### config.mk
export PLATFORM = asap7
export DESIGN_NAME = tlb_op_unit
export DESIGN_NICKNAME = d
export VERILOG_FILES = /design/src/rtl/tlb_op_unit.sv
export SDC_FILE = /design/constraint.sdc
export NUM_CORES = 1
export LEC_CHECK = 0
export BUFFER_PORTS_ARGS = -buffer_cell BUFx2_ASAP7_75t_R
export CORE_ASPECT_RATIO = 1.5
export CORE_MARGIN = 1
export CORE_UTILIZATION = 43
export CORNER = TC
export DETAILED_ROUTE_END_ITERATION = 16
export PLACE_DENSITY = 0.79
export SLEW_MARGIN = 40
export SYNTH_ARGS = -nofsm -noshare
export SYNTH_HDL_FRONTEND = slang
export SYNTH_SLANG_ARGS = --single-unit
### constraint.sdc
# times in ps, capacitances in fF
create_clock -name clk -period 868 [get_ports clk]
set_input_delay 130.2 -clock clk [delete_from_list [all_inputs] [get_ports clk]]
set_output_delay 130.2 -clock clk [all_outputs]
set_load 2 [all_outputs]
### src/rtl/tlb_op_unit.sv
// tlb_op_unit: COP0-side sequencer for TLBP/TLBR/TLBWI/TLBWR and owner of the
// COP0 Random register. Drives the MMU TLB port and writes probe/read results
// back into COP0 Index/EntryHi/EntryLo0/EntryLo1/PageMask.
// Optional feature macro: TLB_OP_WIRED_EN -- when defined, Random honours
// wired_i/wired_we; when undefined, Random free-runs 31..0 and wraps.
module tlb_op_unit #(
  parameter int TLB_ENTRIES = 32
) (
  input  logic        clk,
  input  logic        rst,
  input  logic        op_valid,
  input  logic [1:0]  op_type,
  output logic        op_ready,
  output logic        op_done,
  input  logic [4:0]  index_i,
  input  logic [31:0] entryhi_i,
  input  logic [31:0] entrylo0_i,
  input  logic [31:0] entrylo1_i,
  input  logic [31:0] pagemask_i,
  input  logic [4:0]  wired_i,
  input  logic        wired_we,
  output logic        wtlb,
  output logic [4:0]  tlb_addr,
  output logic [89:0] tlb_wdata,
  output logic        probe_req,
  input  logic [31:0] tlbp_result,
  input  logic [89:0] tlbr_result,
  output logic        index_we,
  output logic [31:0] index_wdata,
  output logic        entry_we,
  output logic [31:0] entryhi_wdata,
  output logic [31:0] entrylo0_wdata,
  output logic [31:0] entrylo1_wdata,
  output logic [31:0] pagemask_wdata,
  output logic [31:0] random_o
);

  localparam logic [4:0] RAND_MAX = 5'(TLB_ENTRIES - 1);

  localparam logic [1:0] OP_TLBP  = 2'b00;
  localparam logic [1:0] OP_TLBR  = 2'b01;
  localparam logic [1:0] OP_TLBWI = 2'b10;
  localparam logic [1:0] OP_TLBWR = 2'b11;

  typedef enum logic [1:0] {
    ST_IDLE  = 2'd0,
    ST_ISSUE = 2'd1,
    ST_WAIT  = 2'd2,
    ST_DONE  = 2'd3
  } state_t;

  // Packs the COP0 view of an entry into the 90-bit MMU format.
  // lo*_f are EntryLo[25:1] = {PFN, C, D, V}; G is the AND of both EntryLo G bits.
  function automatic logic [89:0] pack_entry(
    input logic [11:0] mask,
    input logic [18:0] vpn2,
    input logic [7:0]  asid,
    input logic        g,
    input logic [24:0] lo0_f,
    input logic [24:0] lo1_f
  );
    pack_entry = {mask, vpn2, asid, g, lo0_f, lo1_f};
  endfunction

  // Rebuilds a COP0 EntryLo word from its {PFN, C, D, V} field and the shared G.
  function automatic logic [31:0] make_entrylo(
    input logic [24:0] lo_f,
    input logic        g
  );
    make_entrylo = {6'd0, lo_f, g};
  endfunction

  state_t      state_q, state_d;
  logic [1:0]  op_q, op_d;
  logic        op_ready_q, op_ready_d;
  logic        op_done_q, op_done_d;
  logic        wtlb_q, wtlb_d;
  logic        probe_req_q, probe_req_d;
  logic        index_we_q, index_we_d;
  logic        entry_we_q, entry_we_d;
  logic [4:0]  tlb_addr_q, tlb_addr_d;
  logic [89:0] tlb_wdata_q, tlb_wdata_d;
  logic [31:0] index_wdata_q, index_wdata_d;
  logic [31:0] entryhi_wdata_q, entryhi_wdata_d;
  logic [31:0] entrylo0_wdata_q, entrylo0_wdata_d;
  logic [31:0] entrylo1_wdata_q, entrylo1_wdata_d;
  logic [31:0] pagemask_wdata_q, pagemask_wdata_d;
  logic [4:0]  random_q, random_d;
  logic [89:0] packed_in;

  assign packed_in = pack_entry(pagemask_i[24:13], entryhi_i[31:13], entryhi_i[7:0],
                                entrylo0_i[0] & entrylo1_i[0],
                                entrylo0_i[25:1], entrylo1_i[25:1]);

  // COP0 fields that never reach the TLB or the write-back path.
  logic unused_bits;
  assign unused_bits = ^{entryhi_i[12:8], entrylo0_i[31:26], entrylo1_i[31:26],
                         pagemask_i[31:25], pagemask_i[12:0], tlbp_result[30:5]};

`ifdef TLB_OP_WIRED_EN
  // Random next value: a Wired write or reaching the Wired floor reloads the top.
  // The floor test uses <= so a stale Random below Wired is pulled back into range.
  always_comb begin
    random_d = random_q;
    if (wired_we) begin
      random_d = RAND_MAX;
    end else if (random_q <= wired_i) begin
      random_d = RAND_MAX;
    end else begin
      random_d = random_q - 5'd1;
    end
  end
`else
  logic unused_wired;
  assign unused_wired = ^{wired_i, wired_we};

  // Random next value: free-running down-counter that wraps from 0 back to the top.
  always_comb begin
    random_d = random_q;
    if (random_q == 5'd0) begin
      random_d = RAND_MAX;
    end else begin
      random_d = random_q - 5'd1;
    end
  end
`endif

  // Random register; reset puts it at the top entry.
  always_ff @(posedge clk or posedge rst) begin
    if (rst) begin
      random_q <= RAND_MAX;
    end else begin
      random_q <= random_d;
    end
  end

  // Sequencer next state and next registered outputs; strobes default low each cycle.
  always_comb begin
    state_d          = state_q;
    op_d             = op_q;
    op_ready_d       = 1'b0;
    op_done_d        = 1'b0;
    wtlb_d           = 1'b0;
    probe_req_d      = 1'b0;
    index_we_d       = 1'b0;
    entry_we_d       = 1'b0;
    tlb_addr_d       = tlb_addr_q;
    tlb_wdata_d      = tlb_wdata_q;
    index_wdata_d    = index_wdata_q;
    entryhi_wdata_d  = entryhi_wdata_q;
    entrylo0_wdata_d = entrylo0_wdata_q;
    entrylo1_wdata_d = entrylo1_wdata_q;
    pagemask_wdata_d = pagemask_wdata_q;
    case (state_q)
      ST_IDLE: begin
        if (op_valid) begin
          // Everything the op needs is captured now so later COP0 changes cannot leak in.
          state_d     = ST_ISSUE;
          op_d        = op_type;
          tlb_wdata_d = packed_in;
          wtlb_d      = op_type[1];
          probe_req_d = (op_type == OP_TLBP);
          if (op_type == OP_TLBWR) begin
            tlb_addr_d = random_q;
          end else begin
            tlb_addr_d = index_i;
          end
        end else begin
          op_ready_d = 1'b1;
        end
      end
      ST_ISSUE: begin
        if (op_q[1]) begin
          // Write already strobed during ISSUE; nothing to wait for.
          state_d   = ST_DONE;
          op_done_d = 1'b1;
        end else begin
          state_d     = ST_WAIT;
          probe_req_d = (op_q == OP_TLBP);
        end
      end
      ST_WAIT: begin
        state_d   = ST_DONE;
        op_done_d = 1'b1;
        if (op_q == OP_TLBP) begin
          // Index[4:0] is written even on a miss; bit 31 carries the miss flag.
          index_we_d    = 1'b1;
          index_wdata_d = {tlbp_result[31], 26'd0, tlbp_result[4:0]};
        end else begin
          entry_we_d       = 1'b1;
          pagemask_wdata_d = {7'd0, tlbr_result[89:78], 13'd0};
          entryhi_wdata_d  = {tlbr_result[77:59], 5'd0, tlbr_result[58:51]};
          entrylo0_wdata_d = make_entrylo(tlbr_result[49:25], tlbr_result[50]);
          entrylo1_wdata_d = make_entrylo(tlbr_result[24:0], tlbr_result[50]);
        end
      end
      ST_DONE: begin
        state_d    = ST_IDLE;
        op_ready_d = 1'b1;
      end
      default: begin
        state_d    = ST_IDLE;
        op_ready_d = 1'b1;
      end
    endcase
  end

  // Sequencer state and registered outputs; reset abandons any in-flight op.
  always_ff @(posedge clk or posedge rst) begin
    if (rst) begin
      state_q          <= ST_IDLE;
      op_q             <= OP_TLBP;
      op_ready_q       <= 1'b1;
      op_done_q        <= 1'b0;
      wtlb_q           <= 1'b0;
      probe_req_q      <= 1'b0;
      index_we_q       <= 1'b0;
      entry_we_q       <= 1'b0;
      tlb_addr_q       <= 5'd0;
      tlb_wdata_q      <= 90'd0;
      index_wdata_q    <= 32'd0;
      entryhi_wdata_q  <= 32'd0;
      entrylo0_wdata_q <= 32'd0;
      entrylo1_wdata_q <= 32'd0;
      pagemask_wdata_q <= 32'd0;
    end else begin
      state_q          <= state_d;
      op_q             <= op_d;
      op_ready_q       <= op_ready_d;
      op_done_q        <= op_done_d;
      wtlb_q           <= wtlb_d;
      probe_req_q      <= probe_req_d;
      index_we_q       <= index_we_d;
      entry_we_q       <= entry_we_d;
      tlb_addr_q       <= tlb_addr_d;
      tlb_wdata_q      <= tlb_wdata_d;
      index_wdata_q    <= index_wdata_d;
      entryhi_wdata_q  <= entryhi_wdata_d;
      entrylo0_wdata_q <= entrylo0_wdata_d;
      entrylo1_wdata_q <= entrylo1_wdata_d;
      pagemask_wdata_q <= pagemask_wdata_d;
    end
  end

  assign op_ready       = op_ready_q;
  assign op_done        = op_done_q;
  assign wtlb           = wtlb_q;
  assign probe_req      = probe_req_q;
  assign index_we       = index_we_q;
  assign entry_we       = entry_we_q;
  assign tlb_addr       = tlb_addr_q;
  assign tlb_wdata      = tlb_wdata_q;
  assign index_wdata    = index_wdata_q;
  assign entryhi_wdata  = entryhi_wdata_q;
  assign entrylo0_wdata = entrylo0_wdata_q;
  assign entrylo1_wdata = entrylo1_wdata_q;
  assign pagemask_wdata = pagemask_wdata_q;
  assign random_o       = {27'd0, random_q};

endmodule

==> flow_metrics.py <==
metrics = {
    "cts": {
        "cts_max_level": 1,
        "path_clk_slew_ps": 19,
        "cts_made_buffers": 12,
        "cts_root_buf": "BUFx8",
        "cts_hold_buf": 0,
        "insertion_delay_ps": 80,
        "post-cts-setup-buffers": 0,
        "cts_repair_resize_count": 0,
        "cts.sinks": 206,
        "cts_buffer_depth": 3,
        "cts_tree": "done",
    },
    "run_status": {
        "outcome": "completed",
    },
    "logic_synthesis": {
        "synth_top_area_frac": 0.5503,
        "yosysUniqueCellTypes": 24,
        "yosysTopAreaCell": "DFFASRHQNx1",
        "yosys_register_bits": 206,
        "avgSynthCellArea_um2": 0.1430,
        "synthFlopType": "DFFASRHQNx1",
        "synth_area_leaders": "DFFASRHQNx1, OA21x2, OR4x1, BUFx2, INVx1",
        "synth.most_common_cell": "DFFASRHQNx1",
        "synth_common_cells": "DFFASRHQNx1, INVx1, OA21x2",
        "yosys_warnings": 1,
        "syn_area_um2": 141.9,
        "synth_cells": 992,
        "ys_seq_area_frac": 0.5503,
        "async_flop_share": 1.000,
    },
    "sta": {
        "max_clock_freq_mhz": 2406,
        "tightestPinTransition_ps": 189.2,
        "timing.final.ws_setup_ps": 452.4,
        "rsz0062_at_grt": "false",
        "fin_crit_sh": 0.4788,
        "setup_viol": 0,
        "period_minus_slack_ps": 415.6,
        "relSlewSlack": 0.4086,
        "skew_ps": 6.798,
        "fin_tns_setup_ps": 0,
        "whs_ps": 56.83,
        "maxSlewViolCount": 0,
        "finalHoldViolations": 0,
    },
    "final_layout": {
        "instances_no_fill": 1736,
        "syn2layout_area_growth_pct": 31.23,
        "nets": 1832,
        "n_antenna_cell": 0,
        "drive_gt1_frac": 0.4707,
    },
    "placement": {
        "port_buffers": 399,
        "dp_cells": 1707,
        "dp_slack_ps": 451.4,
        "dp_hpwl_um": 2581,
        "routabilityCongestion": 0.5458,
    },
    "routing": {
        "drt_iter0_drc": 169,
        "viasPerCell": 6.060,
        "wire_per_inst_um": 1.955,
        "drc_errors": 0,
        "postRouteAntennaNets": 0,
        "wl_um": 3394,
        "dr.pass1.iters": 3,
        "vias": 10520,
    },
    "critical_path": {
        "crit_path_start_kind": "register",
        "end_kind": "register",
        "cp_max_fo": 34,
        "cp_data_required_time_ps": 930,
        "crit_type": "register to register",
        "cp.arrival_ps": 478,
    },
    "power_and_ir_drop": {
        "peakVddDrop_mv": 3.314,
        "p_per_area_nw_per_um2": 8089,
        "leakagePower_nw": 132.6,
        "p_total_mw": 1.506,
    },
    "floorplan": {
        "row_count": 82,
        "core_um2": 327.6,
        "initial_core_util": 0.4332,
        "die_area_um2": 408.1,
        "die_y_um": 24.25,
        "dieWidth_um": 16.83,
        "io_pins": 559,
    },
    "min_path": {
        "hold_path_class": "register to register",
    },
    "grt": {
        "grt_pass1_vias": 9845,
        "grt_overflow": 0,
        "gr-usage-all-layers": 0.09630,
        "grt_pass1_wl_um": 5131,
        "grt_start_max_net_pins": 95,
    },
    "flow_run": {
        "drv_cap": 0,
    },
}
## sequential cells by signal, indices dropped and copies added (netlist names), 2 cells and up
signal          flops
pagemask_wdata     12
index_wdata         6
tlb_wdata          90
state_q             2
tlb_addr            5
entrylo0_wdata     26
random_q            5
entryhi_wdata      27
entrylo1_wdata     25
op_q                2
## critical path, cell delays in order, from the launching register on
cell and delay, ps:
DFFASRHQNx1 101, INVx2 35, AND3x1 83, BUFx3 58
BUFx12 42, BUFx16f 26, OA21x2 29
## through the flow
step	utilization	instance area (µm²)
6_report	0.5684	186.2
5_1_grt	0.5684	186.2
4_1_cts	0.5599	183.4
3_5_place_dp	0.5446	178.4
3_3_place_gp	0.5396	176.8
2_1_floorplan	-	154.8
## logic make-up after synthesis
family	after synthesis	share of synthesized area
xor gates and xnor gates	5	0.005651
buffers and inverters	364	0.1534
and+or+nand+nor	208	0.1401
AOI/OAI and AO/OA	207	0.1499
other	2	0.0006165
DFF	206	0.5503
## cell usage in the layout (no fill, tap or decap), drive strengths merged
cell and n:
CKINVDC 1, TIEHI 206, OR4 97, AOI21 11, NAND2 4, DFFASRHQN 206
OA21 192, NAND3 1, AO21 3, TIELO 90, AND2 4, OR3 1
BUF 441, INV 208, AND3 11, OR2 90, XNOR2 4, XOR2 1
OAI21 1
## routing by layer
layer	global-route usage	vias to the layer above	wire, µm
M4	0.05558	210	576
M7	0	-	0
M5	0.03975	0	234
M6	0	0	0
M1	-	3880	-
M3	0.1798	895	1494
M2	0.2039	5536	1089
## report_power, final
group	leakage [nW]	switching, mW	internal (mW)
clock	7.33	0.0958	0.111
combinational	86.8	0.385	0.373
sequential	38.6	0.0468	0.494
total	133	0.528	0.978
## path summary, 6_finish.rpt
| kind | cells past startpoint | end | from | slack, ps |
|---|---|---|---|---|
| worst max-delay path | 6 | entrylo1_wdata[20] | state_q[1] | 452 |
| worst min-delay path | 1 | tlb_addr[4] | tlb_addr[4] | 57 |
| worst max register to register | 6 | entrylo1_wdata[20] | state_q[1] | 452 |
| worst min register to register | 1 | tlb_addr[4] | tlb_addr[4] | 57 |
| max in group asynchronous | 6 | random_q[2] | rst | 582 |
| min in group asynchronous | 2 | tlb_wdata[54] | rst | 59 |
## cell type report
cell class / count / area [µm²]
Sequential cell: 206 / 78.09
Multi-Input combinational cell: 420 / 41.95
Tie cell: 296 / 12.95
Inverter: 207 / 9.142
Fill cell: 1661 / 141.4
Clock buffer: 18 / 4.564
Clock inverter: 2 / 0.4228
Timing Repair Buffer: 423 / 34.31
Tap cell: 164 / 4.782
Note: power is estimated with default switching activity, not from simulation.
